**config.mk**
```make
export PLATFORM = ihp-sg13g2
export DESIGN_NAME = seat_reset_ctrl
export DESIGN_NICKNAME = d
export VERILOG_FILES = /design/src/rtl/seat_reset_ctrl.sv
export SDC_FILE = /design/constraint.sdc
export NUM_CORES = 1
export LEC_CHECK = 0
export BUFFER_PORTS_ARGS = -buffer_cell sg13g2_buf_1
export CAP_MARGIN = 10
export CORE_MARGIN = 17
export CORE_UTILIZATION = 57
export DETAILED_ROUTE_END_ITERATION = 12
export PLACE_DENSITY = 0.86
export SYNTH_ARGS = -nofsm -noshare
export SYNTH_HDL_FRONTEND = slang
export SYNTH_SLANG_ARGS = --single-unit
```
**constraint.sdc**
```tcl
create_clock -name clk -period 2.1 [get_ports clk]
set_clock_uncertainty 0.2 [all_clocks]
set_input_delay 0.105 -clock clk [delete_from_list [all_inputs] [get_ports clk]]
set_output_delay 0.105 -clock clk [all_outputs]
set_load 0.05 [all_outputs]
```
**src/rtl/seat_reset_ctrl.sv**
```systemverilog
// Daily seat-occupancy clear scheduler: button-programmed reset time, minute-edge trigger, seat sweep.
// Optional build macro SEAT_RESET_ONESHOT_EN: disarm after each sweep instead of re-arming for the next day.
module seat_reset_ctrl #(
    parameter int NUM_SEATS = 32,
    parameter int SEAT_W    = 5
) (
    input  logic              clk,
    input  logic              rst,
    input  logic              set_btn,
    input  logic              inc_btn,
    input  logic              cancel_btn,
    input  logic [10:0]       time_in,
    input  logic              rst_match,
    output logic [10:0]       reset_time,
    output logic              armed,
    output logic              seat_clr_valid,
    output logic [SEAT_W-1:0] seat_clr_idx,
    input  logic              seat_clr_ready,
    output logic              sweep_done
);

    localparam logic [2:0] S_IDLE     = 3'd0;
    localparam logic [2:0] S_SET_HOUR = 3'd1;
    localparam logic [2:0] S_SET_MIN  = 3'd2;
    localparam logic [2:0] S_ARMED    = 3'd3;
    localparam logic [2:0] S_CLEARING = 3'd4;

    localparam logic [SEAT_W-1:0] LAST_IDX = SEAT_W'(NUM_SEATS - 1);
    localparam logic [SEAT_W-1:0] IDX_ONE  = SEAT_W'(1);

`ifdef SEAT_RESET_ONESHOT_EN
    localparam logic [2:0] S_AFTER_SWEEP = S_IDLE;
`else
    localparam logic [2:0] S_AFTER_SWEEP = S_ARMED;
`endif

    logic [2:0]        state_q, state_d;
    logic [4:0]        hour_q, hour_d;
    logic [5:0]        min_q, min_d;
    logic [SEAT_W-1:0] idx_q, idx_d;
    logic              valid_q, valid_d;
    logic              done_q, done_d;
    logic              armed_q, armed_d;
    logic              prev_hit_q, prev_hit_d;
    logic              hit_s;
    logic              time_hour_unused_s;

    // The hour comparison is already folded into rst_match by the timer.
    assign time_hour_unused_s = ^time_in[10:6];

    // Trigger detect: hour match from the timer plus our own minute compare.
    always_comb begin
        hit_s = rst_match & (time_in[5:0] == min_q);
    end

    // Next-state logic for the programming FSM and the seat sweep.
    always_comb begin
        state_d    = state_q;
        hour_d     = hour_q;
        min_d      = min_q;
        idx_d      = idx_q;
        valid_d    = valid_q;
        done_d     = 1'b0;
        prev_hit_d = hit_s;
        case (state_q)
            S_IDLE: begin
                if (set_btn && !cancel_btn) begin
                    state_d = S_SET_HOUR;
                end else begin
                    state_d = S_IDLE;
                end
            end
            S_SET_HOUR: begin
                if (cancel_btn) begin
                    state_d = S_IDLE;
                end else if (set_btn) begin
                    state_d = S_SET_MIN;
                end else if (inc_btn) begin
                    hour_d = (hour_q >= 5'd23) ? 5'd0 : hour_q + 5'd1;
                end else begin
                    state_d = S_SET_HOUR;
                end
            end
            S_SET_MIN: begin
                if (cancel_btn) begin
                    state_d = S_IDLE;
                end else if (set_btn) begin
                    state_d = S_ARMED;
                end else if (inc_btn) begin
                    min_d = (min_q >= 6'd59) ? 6'd0 : min_q + 6'd1;
                end else begin
                    state_d = S_SET_MIN;
                end
            end
            S_ARMED: begin
                // Buttons outrank a same-cycle trigger edge.
                if (cancel_btn) begin
                    state_d = S_IDLE;
                end else if (set_btn) begin
                    state_d = S_SET_HOUR;
                end else if (hit_s && !prev_hit_q) begin
                    state_d = S_CLEARING;
                    idx_d   = {SEAT_W{1'b0}};
                    valid_d = 1'b1;
                end else begin
                    state_d = S_ARMED;
                end
            end
            S_CLEARING: begin
                if (valid_q && seat_clr_ready) begin
                    if (idx_q == LAST_IDX) begin
                        state_d = S_AFTER_SWEEP;
                        idx_d   = {SEAT_W{1'b0}};
                        valid_d = 1'b0;
                        done_d  = 1'b1;
                    end else begin
                        idx_d = idx_q + IDX_ONE;
                    end
                end else begin
                    state_d = S_CLEARING;
                end
            end
            default: begin
                state_d = S_IDLE;
                idx_d   = {SEAT_W{1'b0}};
                valid_d = 1'b0;
            end
        endcase
        armed_d = (state_d == S_ARMED) || (state_d == S_CLEARING);
    end

    // State and output registers.
    always_ff @(posedge clk or posedge rst) begin
        if (rst) begin
            state_q    <= S_IDLE;
            hour_q     <= 5'd0;
            min_q      <= 6'd0;
            idx_q      <= {SEAT_W{1'b0}};
            valid_q    <= 1'b0;
            done_q     <= 1'b0;
            armed_q    <= 1'b0;
            prev_hit_q <= 1'b0;
        end else begin
            state_q    <= state_d;
            hour_q     <= hour_d;
            min_q      <= min_d;
            idx_q      <= idx_d;
            valid_q    <= valid_d;
            done_q     <= done_d;
            armed_q    <= armed_d;
            prev_hit_q <= prev_hit_d;
        end
    end

    assign reset_time     = {hour_q, min_q};
    assign armed          = armed_q;
    assign seat_clr_valid = valid_q;
    assign seat_clr_idx   = idx_q;
    assign sweep_done     = done_q;

endmodule

```
# Yosys cells after proc, flatten, opt, wreduce, memory -nomap -nowiden
# Index checks and enable logic that the tools add are counted.
# classes
n_reduce_logical,12
bitwise,4
muxes,30
addsub,3
n_lt_le_gt_ge,2
n_eq_ne,13
# op_table
cell,n
$mux 3,11
$mux 5,6
$pmux 3 s5,1
$pmux 5 s3,1
$add 5x1->5 const B,2
$ne 2x2->1 const B,5
$eq 3x2->1 const B,3
$mux 1,9
$reduce_and 4->1,2
$add 6x1->6 const B,1
$eq 3x3->1 const B,2
$eq 6x6->1,1
$ge 6x6->1 const B,1
$mux 6,1
$reduce_and 6->1,1
$eq 5x5->1 const B,1
$ge 5x5->1 const B,1
$reduce_and 5->1,1
$eq 3x1->1 const B,1
$logic_and 1x1->1,3
$logic_not 3->1,1
$not 1->1,3
$pmux 1 s3,1
$reduce_or 3->1,1
other kinds (3),4
# totals
out_inout_bits,19
input_bits,18
wordCells,72
reg_bits,23

# Logic depth before layout (Yosys ltp)
# Gate-level depths: netlist (run 1).
# depth
depth_word,9
ltp_mapped,6

# Worst setup path after synthesis (run 1)
# Ideal clock, no wire load.
# synth_path
path_type,reg2reg
from,register min_q[3]
to,register idx_q[2] (netlist: seat_clr_idx[2])
period_less_slack_ps,1391
slack_ps,709
arrival_ps,1067
path_stages_with_launch,6
required_time_ps,1776
cell_sequence,dfrbpq_1 -> xor2_1 -> nor4_2 -> nand3_1 -> a22oi_1 -> o21ai_1
# synth_between
elab_chain_cells,5
# synth_lines
item,line,rtl
start: declaration,39,"logic [5:0] min_q, min_d;"
start signal: assignment,146,min_q <= min_d;
$eq 6x6->1,53,hit_s = rst_match & (time_in[5:0] == min_q);
$and 1x1->1,53,
$logic_and 1x1->1,101,end else if (hit_s && !prev_hit_q) begin
$ne 2x2->1 (no line),n/a,
$reduce_and 5->1 (no line),n/a,
end signal: assignment,138,idx_q <= {SEAT_W{1'b0}};
end signal: assignment,147,idx_q <= idx_d;
end: declaration,40,"logic [SEAT_W-1:0] idx_q, idx_d;"
# Every way passes these cells.
# A chain may end at the register's enable or synchronous reset.

# Final worst setup path (run 1)
# layout_path
from,input port seat_clr_ready
to,register state_q[1]
# layout_between
elab_chain_cells,3
# layout_lines
item,line,rtl
start: declaration,18,"input logic seat_clr_ready,"
$logic_and 1x1->1,110,if (valid_q && seat_clr_ready) begin
$mux 3,110,
$pmux 3 s5,65,case (state_q)
via state_d[1],37,"logic [2:0] state_q, state_d;"
end signal: assignment,144,state_q <= state_d;
end: declaration,37,
# The timed path passes the listed nets, and every way through them passes these cells.

==> flow_summary_export.csv, run 1 <==
group,metric,value,unit
status,outcome,"finished clean",
critical_path,path_cells,"dlygate4sd3_1 > buf_1 > nand4_1 > nor3_2 > and3_1 > a21oi_1 > a21oi_1 > dlygate4sd3_1",
clocking,cts_tree,"built",
clocking,path_clk_slew,70,ps
yosys,synth-warning-count,1,
final_layout,antennaDiodeCount,0,
yosys,synthTopCellsByArea,"dfrbpq_1 (47%), o21ai_1 (12%), xor2_1 (4.3%), a21oi_1 (3.8%), nand2b_1 (3.8%)",
final_layout,fin_area,2760,um^2
floorplanning,nWellTaps,0,
critical_path,critPathKind,"in2reg",
timing,worstMarginPinSlew,338,ps
clocking,clk_latency,200,ps
worst_hold_path,min_path_type,"in2reg",
pwr,power_density,339,nW/um^2
grt,grt_overflow,0,
grt,grt_pass1_wl,6970,um
final_layout,drive_gt1_frac,0.0508,
final_layout,register_area,1130,um^2
timing,fin_crit,1780,ps
drt,antenna_left,0,
critical_path,worstPathRequired,1980,ps
drt,drt_wl_total,4290,um
yosys,synth_nets,169,
critical_path,crit_fanout,4,
yosys,synthXorXnorAreaFrac,0.0428,
critical_path,arrival,1660,ps
timing,relSlewSlack,0.865,
timing,setup_tns,0,ps
floorplanning,pin_count,37,
final_layout,layout_commonest_cell,"buf_1",
drt,drc,0,
yosys,synth_compound_area_frac,0.186,
yosys,seq_area_frac_synth,0.474,
place,gp_congestion,0.489,
place,place_hpwl,3360,um
yosys,synth-seq-cells,23,
timing,setup_viol,0,
grt,grt_max_degree,9,
final_layout,postLayoutCoreUtil,0.714,
drt,viasPerCell,6.19,
final_layout,area_delta_synth_final,16.0,%
yosys,synth_area_per_cell,15.7,um^2
timing,layout_setup_ws,321,ps
final_layout,multiInputGateArea,1140,um^2
timing,fmax,562,MHz
yosys,synth_comb_area_leader,"simple AND/OR/NAND/NOR gates",
yosys,synth-simple-area-share,0.249,
clocking,clock_path_buffers,2,
place,io_buffers,31,
place,dpl_cell_area,2590,um^2
critical_path,slowest_stage,"dlygate4sd3_1",
floorplanning,die_h,98.6,um
clocking,clockRootBuffer,"buf_2",
drt,avgRoutedWirePerCell,21.8,um
drt,drt_iter0_markers,87,
yosys,muxShareOfSynthArea,0,
run,max-cap-violations,0,
critical_path,slowest_delay,370,ps
yosys,synth_top_area_cell,"dfrbpq_1",
grt,grt_pass1_vias,1142,
timing,hold_viol_final,0,
grt,track_usage,0.0674,
yosys,synth_top_area_frac,0.474,
clocking,cts_inserted_buffers,5,
drt,vias,1219,
pwr,cellLeakagePower,0.0859,uW
timing,timing.final.crit_share,0.847,
floorplanning,initial_utilization,0.615,
critical_path,crit_path_end_kind,"flip-flop",
final_layout,mostFrequentLayoutCells,"buf_1 (37), o21ai_1 (31), dfrbpq_1 (23)",
timing,rsz0062_at_grt,"false",
final_layout,nNetsFinal,216,
critical_path,r2r_slack,420,ps
clocking,cts_sinks,23,
grt,antenna_found_initial,0,
yosys,synth_area,2380,um^2
timing,finalMaxSlewViolations,0,
clocking,h-tree-depth,2,
floorplanning,dieArea,9710,um^2
yosys,synth_cells,151,
floorplanning,placement_rows,16,
pwr,worst_ir_drop_vdd,1980,uV
timing,holdWs,41.4,ps
timing,drv_fanout,0,
critical_path,start_kind,"primary input",
floorplanning,core,3860,um^2
drt,drtPass1Iterations,4,
place,dp_worst_setup_slack,661,ps
clocking,cts_resized,0,
final_layout,num-fill-cells,171,
floorplanning,fp.dieW,98.6,um
yosys,ys_types,25,
## final cells by class
class,count,area share
repair buffers,44,0.139
clock inverters,1,0.00197
inverters,11,0.0217
clock buffers,5,0.0165
flip-flops and latches,23,0.409
multi-input cells,113,0.412
## cells in the mapped netlist
master / number
o21ai_1: 31
dfrbpq_1: 23
inv_1: 11
a21oi_1: 10
nand2b_1: 10
nand2_1: 8
nand3_1: 7
xor2_1: 7
and2_1: 6
nand3b_1: 6
nor2_1: 5
nand4_1: 4
a21o_1: 3
a22oi_1: 3
nor3_2: 3
and3_1: 2
buf_1: 2
nor2b_1: 2
nor3_1: 2
and4_1: 1
buf_4: 1
buf_8: 1
nor2_2: 1
nor4_1: 1
nor4_2: 1
## worst max-delay path: cells and delay by family
kind                   cells  cell delay [ps]
buffers and inverters      3              820
and+or+nand+nor            3              620
AOI/OAI and AO/OA          2              110
## flip-flops by register name (all words and copies together), names as in the netlist
register	count
min_q	6
hour_q	5
seat_clr_idx	5
state_q	3
armed	1
prev_hit_q	1
seat_clr_valid	1
sweep_done	1
## worst paths after layout
kind / start / to / cells after the start
max in group asynchronous: rst / hour_q[0] / 5
worst max register to register: seat_clr_valid / state_q[1] / 6
worst min-delay path: inc_btn / min_q[0] / 4
worst max-delay path: seat_clr_ready / state_q[1] / 8
worst min register to register: hour_q[2] / hour_q[2] / 2
min in group asynchronous: rst / prev_hit_q / 3
## routing by layer
| layer | wire length (um) | global-route usage | vias to the layer above |
|---|---|---|---|
| Metal1 | - | - | 639 |
| Metal2 | 2300 | 0.181 | 551 |
| Metal3 | 1830 | 0.0993 | 29 |
| Metal4 | 158 | 0 | 0 |
| Metal5 | 0 | 0 | - |
## report_power, final
group          switching, uW  internal, uW
clock                   88.8          49.1
combinational           92.5          46.1
sequential              28.7           629
total                    210           724
## cell families after synthesis
logic type             Yosys count
AND/OR/NAND/NOR                 59
AO/OA/AOI/OAI                   47
buffers and inverters           15
flip-flops                      23
XOR/XNOR                         7
## metrics by stage
stage / std cells / total power (uW)
floorplan: 151 / 763
global placement: 184 / 795
detailed placement: 184 / 799
CTS: 196 / 940
global route: 197 / 975
finish: 197 / 934
## what timing repair did
| item | CTS | global route |
|---|---|---|
| hold buffers | 6 | 1 |
| setup buffers | 0 | 0 |
| setup endpoints to repair | 0 | 0 |
| endpoints found under the hold margin | 5 | 4 |
Power figures use the tool's default switching activity.
==> run 2: changes to the inputs <==
--- a/config.mk
+++ b/config.mk
@@ -8,9 +8,9 @@
 export BUFFER_PORTS_ARGS = -buffer_cell sg13g2_buf_1
 export CAP_MARGIN = 10
 export CORE_MARGIN = 17
-export CORE_UTILIZATION = 57
+export CORE_UTILIZATION = 48
 export DETAILED_ROUTE_END_ITERATION = 12
-export PLACE_DENSITY = 0.86
+export PLACE_DENSITY = 0.77
 export SYNTH_ARGS = -nofsm -noshare
 export SYNTH_HDL_FRONTEND = slang
 export SYNTH_SLANG_ARGS = --single-unit
==> constraint.sdc (replaced) <==
create_clock -name clk -period 1.52 [get_ports clk]
set_clock_uncertainty 0.2 [all_clocks]
set_input_delay 0.076 -clock clk [delete_from_list [all_inputs] [get_ports clk]]
set_output_delay 0.076 -clock clk [all_outputs]
set_load 0.05 [all_outputs]
==> run 2 against run 1 <==
- sequential power is 38% higher
- worst hold slack worse by 35 ps
- first-iteration DRC count is 6.9% lower
- register-to-register slack worse by 280 ps
- routed wire length is 0.70% higher
- clock-buffer cell count stayed put
- worst setup slack worse by 210 ps
==> flow_summary_export.csv, run 2 (synthesis gave the netlist of run 1 again) <==
group,metric,value,unit
timing,finalMaxSlewViolations,0,
place,io_buffers,31,
place,gp_congestion,0.496,
place,dp.cells,187,
drt,antenna_left,0,
critical_path,crit_path_end_kind,"flip-flop",
critical_path,crit_fanout,7,
status,outcome,"finished clean",
critical_path,path_cells,"dlygate4sd3_1 > buf_1 > nor2_2 > nand4_1 > a21o_1 > o21ai_1",
floorplanning,pin_count,37,
pwr,switching_share,0.217,
clocking,cts_sinks,23,
grt,grt_pass1_wl,7420,um
grt,grt_max_degree,9,
final_layout,largest_register,"min_q",
timing,setup_tns,0,ps
drt,drc,0,
grt,grt_pass1_vias,1239,
critical_path,slowest_stage,"dlygate4sd3_1",
floorplanning,placement_rows,18,
pwr,cellLeakagePower,0.134,uW
grt,grt_overflow,0,
timing,fin_crit,1400,ps
pwr,p_seq_frac,0.672,
final_layout,area_delta_synth_final,17.4,%
critical_path,arrival,1260,ps
final_layout,instances_no_fill,199,
grt,track_usage,0.0606,
critical_path,worstPathRequired,1380,ps
clocking,cts_inserted_buffers,5,
pwr,power.share.clock,0.183,
timing,hold_viol_final,0,
final_layout,num-fill-cells,264,
drt,drtPass1Iterations,4,
clocking,postCtsSetupBuffers,0,
floorplanning,initial_utilization,0.502,
drt,vias,1196,
final_layout,drive_gt1_frac,0.0503,
pwr,power_frac_comb,0.145,
pwr,internal_power,1060,uW
clocking,clock_path_buffers,2,
floorplanning,fp.dieW,104,um
timing,rsz0062_at_grt,"false",
worst_hold_path,min_path_type,"in2reg",
final_layout,antennaDiodeCount,0,
timing,worstMarginPinSlew,295,ps
floorplanning,core,4740,um^2
timing,timing.final.crit_share,0.924,
final_layout,layout_commonest_cell,"buf_1",
timing,fmax,712,MHz
clocking,clockRootBuffer,"buf_4",
critical_path,slowest_delay,360,ps
floorplanning,dieArea,10900,um^2
clocking,cts_tree,"built",
run,max-cap-violations,0,
critical_path,start_kind,"primary input",
timing,relSlewSlack,0.882,
timing,setup_viol,0,
grt,antenna_found_initial,0,
pwr,switchingPower,295,uW
clocking,path_clk_slew,50,ps
critical_path,critPathKind,"in2reg",
drt,drt_iter0_markers,81,
final_layout,mostFrequentLayoutCells,"buf_1 (40), o21ai_1 (31), dfrbpq_1 (23)",
final_layout,nNetsFinal,218,
clocking,h-tree-depth,2,
final_layout,largest_reg_flops,6,
pwr,power_density,486,nW/um^2
pwr,worst_ir_drop_vdd,3180,uV
drt,avgRoutedWirePerCell,21.7,um
drt,drt_wl_total,4320,um
floorplanning,die_h,104,um
timing,drv_fanout,0,
floorplanning,nWellTaps,0,
place,place_hpwl,3450,um
drt,viasPerCell,6.01,
clocking,clk_latency,190,ps
==> run 2: changes by cell type in the layout (fill, tap and decap cells not counted) <==
cell           previous run  this run
buf_1                    37        40
buf_4                     0         5
dlygate4sd3_1             7         6
buf_2                     5         0
==> run 2: through the flow <==
stage          setup slack [ps]  hold slack, ps  cell area, um^2  power [uW]   util
5_1_grt                    27.8            28.6             2790        1410  0.589
3_5_place_dp                169             108             2610        1110  0.552
3_3_place_gp                182             106             2610        1100  0.552
4_1_cts                     110            2.25             2790        1370  0.589
2_1_floorplan               129            31.6             2380        1050      -
6_report                    115            6.60             2790        1360  0.589
==> run 2: timing repair <==
item                                   in CTS  in global routing
resized for setup                           0                  0
hold buffers                                6                  0
endpoints found under the hold margin       8                  0
==> run 2: worst paths after layout <==
check	from	end	slack, ps	depth (start not counted)
worst max-delay path	cancel_btn	min_q[1]	120	6
worst min-delay path	inc_btn	hour_q[4]	7	4
worst max register to register	min_q[3]	prev_hit_q	140	4
worst min register to register	hour_q[2]	hour_q[2]	120	2
max in group asynchronous	rst	seat_clr_valid	480	4
min in group asynchronous	rst	min_q[1]	350	3
==> run 2: area by class of cell <==
type	count	area [um^2]	area share
clock inverter	1	5.44	0.00195
sequential	23	1130	0.404
multi-input combinational	113	1140	0.407
clock buffer	5	72.6	0.0260
timing repair buffer	46	388	0.139
inverter	11	59.9	0.0215
==> run 2: routing by layer <==
| layer | vias up | wire length, um | global-route usage |
|---|---|---|---|
| Metal1 | 647 | - | - |
| Metal2 | 519 | 2310 | 0.153 |
| Metal3 | 30 | 1900 | 0.0953 |
| Metal4 | 0 | 110 | 0.00135 |
| Metal5 | - | 0 | 0 |
==> run 2: power by group through the flow <==
stage | clock [uW] | sequential [uW] | combinational, uW
2_1_floorplan | 0 | 979 | 75.3
3_3_place_gp | 0 | 917 | 183
3_5_place_dp | 0 | 923 | 188
4_1_cts | 257 | 911 | 199
5_1_grt | 278 | 917 | 215
6_report | 249 | 911 | 196
==> run 2: worst max-delay path, delay by kind of cell <==
family	cells	cell delay, ps
buf+inv	2	460
simple gates	2	440
compound gates	2	300
==> run 3: changes to the inputs <==
--- a/config.mk
+++ b/config.mk
@@ -8,9 +8,9 @@
 export BUFFER_PORTS_ARGS = -buffer_cell sg13g2_buf_1
 export CAP_MARGIN = 10
 export CORE_MARGIN = 17
-export CORE_UTILIZATION = 48
+export CORE_UTILIZATION = 53
 export DETAILED_ROUTE_END_ITERATION = 12
-export PLACE_DENSITY = 0.77
+export PLACE_DENSITY = 0.8
 export SYNTH_ARGS = -nofsm -noshare
 export SYNTH_HDL_FRONTEND = slang
 export SYNTH_SLANG_ARGS = --single-unit
==> constraint.sdc (replaced) <==
create_clock -name clk -period 1.4 [get_ports clk]
set_clock_uncertainty 0.2 [all_clocks]
set_input_delay 0.07 -clock clk [delete_from_list [all_inputs] [get_ports clk]]
set_output_delay 0.07 -clock clk [all_outputs]
set_load 0.05 [all_outputs]
==> run 3 against run 2 <==
- routed wire length grew 11%
- largest power group unchanged
- sequential share of layout area shrank 1.1 points
- non-clock buffer count grew 10
- final cell count grew 5.0%
- first-iteration DRC count grew 11%
- clock power shrank 17%
- sequential power grew 8.7%
- combinational power grew 14%
- utilization grew 8.6 points
- worst hold slack gained 6.3 ps
- sequential cell count is the same
- critical path depth grew 2
- highest routed layer unchanged
==> flow_summary_export.csv, run 3 (synthesis gave the netlist of run 1 again) <==
group,metric,value,unit
status,outcome,"finished clean",
pwr,switching_share,0.228,
critical_path,start_kind,"primary input",
clocking,cts_sinks,23,
place,io_buffers,31,
final_layout,instances_no_fill,209,
critical_path,crit_path_end_kind,"flip-flop",
floorplanning,nWellTaps,0,
floorplanning,dieArea,10200,um^2
clocking,clk_latency,200,ps
pwr,cellLeakagePower,0.102,uW
grt,grt_max_degree,9,
clocking,clock_path_buffers,2,
floorplanning,pin_count,37,
timing,setup_viol,0,
pwr,internal_power,1100,uW
critical_path,worstPathRequired,1270,ps
critical_path,critPathKind,"in2reg",
pwr,p_seq_frac,0.697,
floorplanning,die_h,101,um
clocking,cts_inserted_buffers,5,
drt,avgRoutedWirePerCell,22.9,um
final_layout,largest_register,"min_q",
floorplanning,initial_utilization,0.558,
clocking,h-tree-depth,2,
floorplanning,placement_rows,17,
timing,hold_viol_final,0,
timing,worstMarginPinSlew,235,ps
worst_hold_path,min_path_type,"in2reg",
critical_path,arrival,1250,ps
final_layout,num-fill-cells,208,
timing,drv_fanout,0,
drt,drc,0,
final_layout,drive_gt1_frac,0.0622,
drt,drt_wl_total,4790,um
place,place_hpwl,3530,um
drt,viasPerCell,6.22,
clocking,cts_tree,"built",
final_layout,antennaDiodeCount,0,
pwr,switchingPower,324,uW
pwr,power_density,494,nW/um^2
timing,finalMaxSlewViolations,0,
grt,track_usage,0.0664,
clocking,path_clk_slew,60,ps
place,gp_congestion,0.529,
timing,fmax,727,MHz
timing,relSlewSlack,0.906,
final_layout,largest_reg_flops,6,
grt,grt_pass1_vias,1210,
pwr,worst_ir_drop_vdd,4460,uV
run,max-cap-violations,0,
pwr,power.share.clock,0.145,
floorplanning,fp.dieW,101,um
final_layout,layout_commonest_cell,"buf_1",
drt,vias,1300,
final_layout,mostFrequentLayoutCells,"buf_1 (45), o21ai_1 (31), dfrbpq_1 (22)",
floorplanning,core,4260,um^2
pwr,power_frac_comb,0.157,
final_layout,postLayoutCoreUtil,0.675,
clocking,clockRootBuffer,"buf_2",
grt,grt_overflow,0,
drt,drtPass1Iterations,4,
drt,drt_iter0_markers,90,
place,dp.cells,191,
grt,grt_pass1_wl,7540,um
critical_path,crit_fanout,7,
final_layout,nNetsFinal,228,
grt,antenna_found_initial,0,
timing,fin_crit,1380,ps
drt,antenna_left,0,
timing,timing.final.crit_share,0.983,
final_layout,area_delta_synth_final,20.9,%
==> run 3: cell types whose count changed in the layout (fill, tap and decap cells not counted) <==
| cell | previous run | this run |
|---|---|---|
| dfrbpq_1 | 23 | 22 |
| dfrbpq_2 | 0 | 1 |
| buf_4 | 5 | 1 |
| buf_1 | 40 | 45 |
| dlygate4sd3_1 | 6 | 9 |
| buf_2 | 0 | 6 |
==> run 3: cell type report <==
type                            count  area [um^2]  area share
Sequential cell                    23         1130       0.393
Clock inverter                      1         5.44     0.00190
Inverter                           11         59.9      0.0208
Multi-Input combinational cell    113         1140       0.395
Clock buffer                        5         45.4      0.0158
Timing Repair Buffer               56          497       0.173
==> run 3: power groups by stage <==
stage | Clock [uW] | Sequential (uW) | Combinational, uW
floorplan | 0 | 1060 | 81.8
detailed placement | 0 | 1000 | 202
global route | 240 | 992 | 241
global placement | 0 | 996 | 197
CTS | 213 | 985 | 220
finish | 206 | 990 | 223
==> run 3: final timing paths <==
check,startpoint,endpoint,slack (ps),cells after the start
worst min register to register,hour_q[2],hour_q[2],130,2
max in group asynchronous,rst,armed,370,4
worst max-delay path,cancel_btn,hour_q[3],20,8
min in group asynchronous,rst,min_q[0],320,3
worst min-delay path,time_in[2],state_q[2],10,5
worst max register to register,min_q[4],prev_hit_q,80,4
==> run 3: per-layer routing <==
metal / track usage / vias up / wire [um]
Metal2: 0.187 / 583 / 2630
Metal3: 0.0923 / 54 / 1940
Metal5: 0 / - / 0
Metal4: 0 / 0 / 225
Metal1: - / 663 / -
==> run 3: repair_timing <==
| item | CTS | global route |
|---|---|---|
| setup buffers | 0 | 3 |
| endpoints found under the setup margin | 0 | 7 |
| gates resized for setup | 0 | 1 |
| hold buffers | 8 | 1 |
| endpoints found under the hold margin | 9 | 1 |
==> run 3: per-stage QoR <==
| step | setup TNS, ps | hold slack (ps) | worst slack (ps) | power [uW] | instance area (um^2) |
|---|---|---|---|---|---|
| 2_1_floorplan | 0 | 25.6 | 9.20 | 1140 | 2380 |
| 3_3_place_gp | 0 | 96.6 | 141 | 1190 | 2640 |
| 3_5_place_dp | 0 | 111 | 118 | 1200 | 2640 |
| 4_1_cts | 0 | 9.54 | 4.65 | 1420 | 2820 |
| 5_1_grt | -16.2 | 4.17 | -14.1 | 1470 | 2870 |
| 6_report | 0 | 12.9 | 23.9 | 1420 | 2870 |
==> run 3: worst max-delay path, cell delays in order <==
cell	delay, ps
dlygate4sd3_1	360
buf_1	100
nor2_2	150
nand4_1	160
buf_2	130
buf_1	80
nand2b_1	100
o21ai_1	100
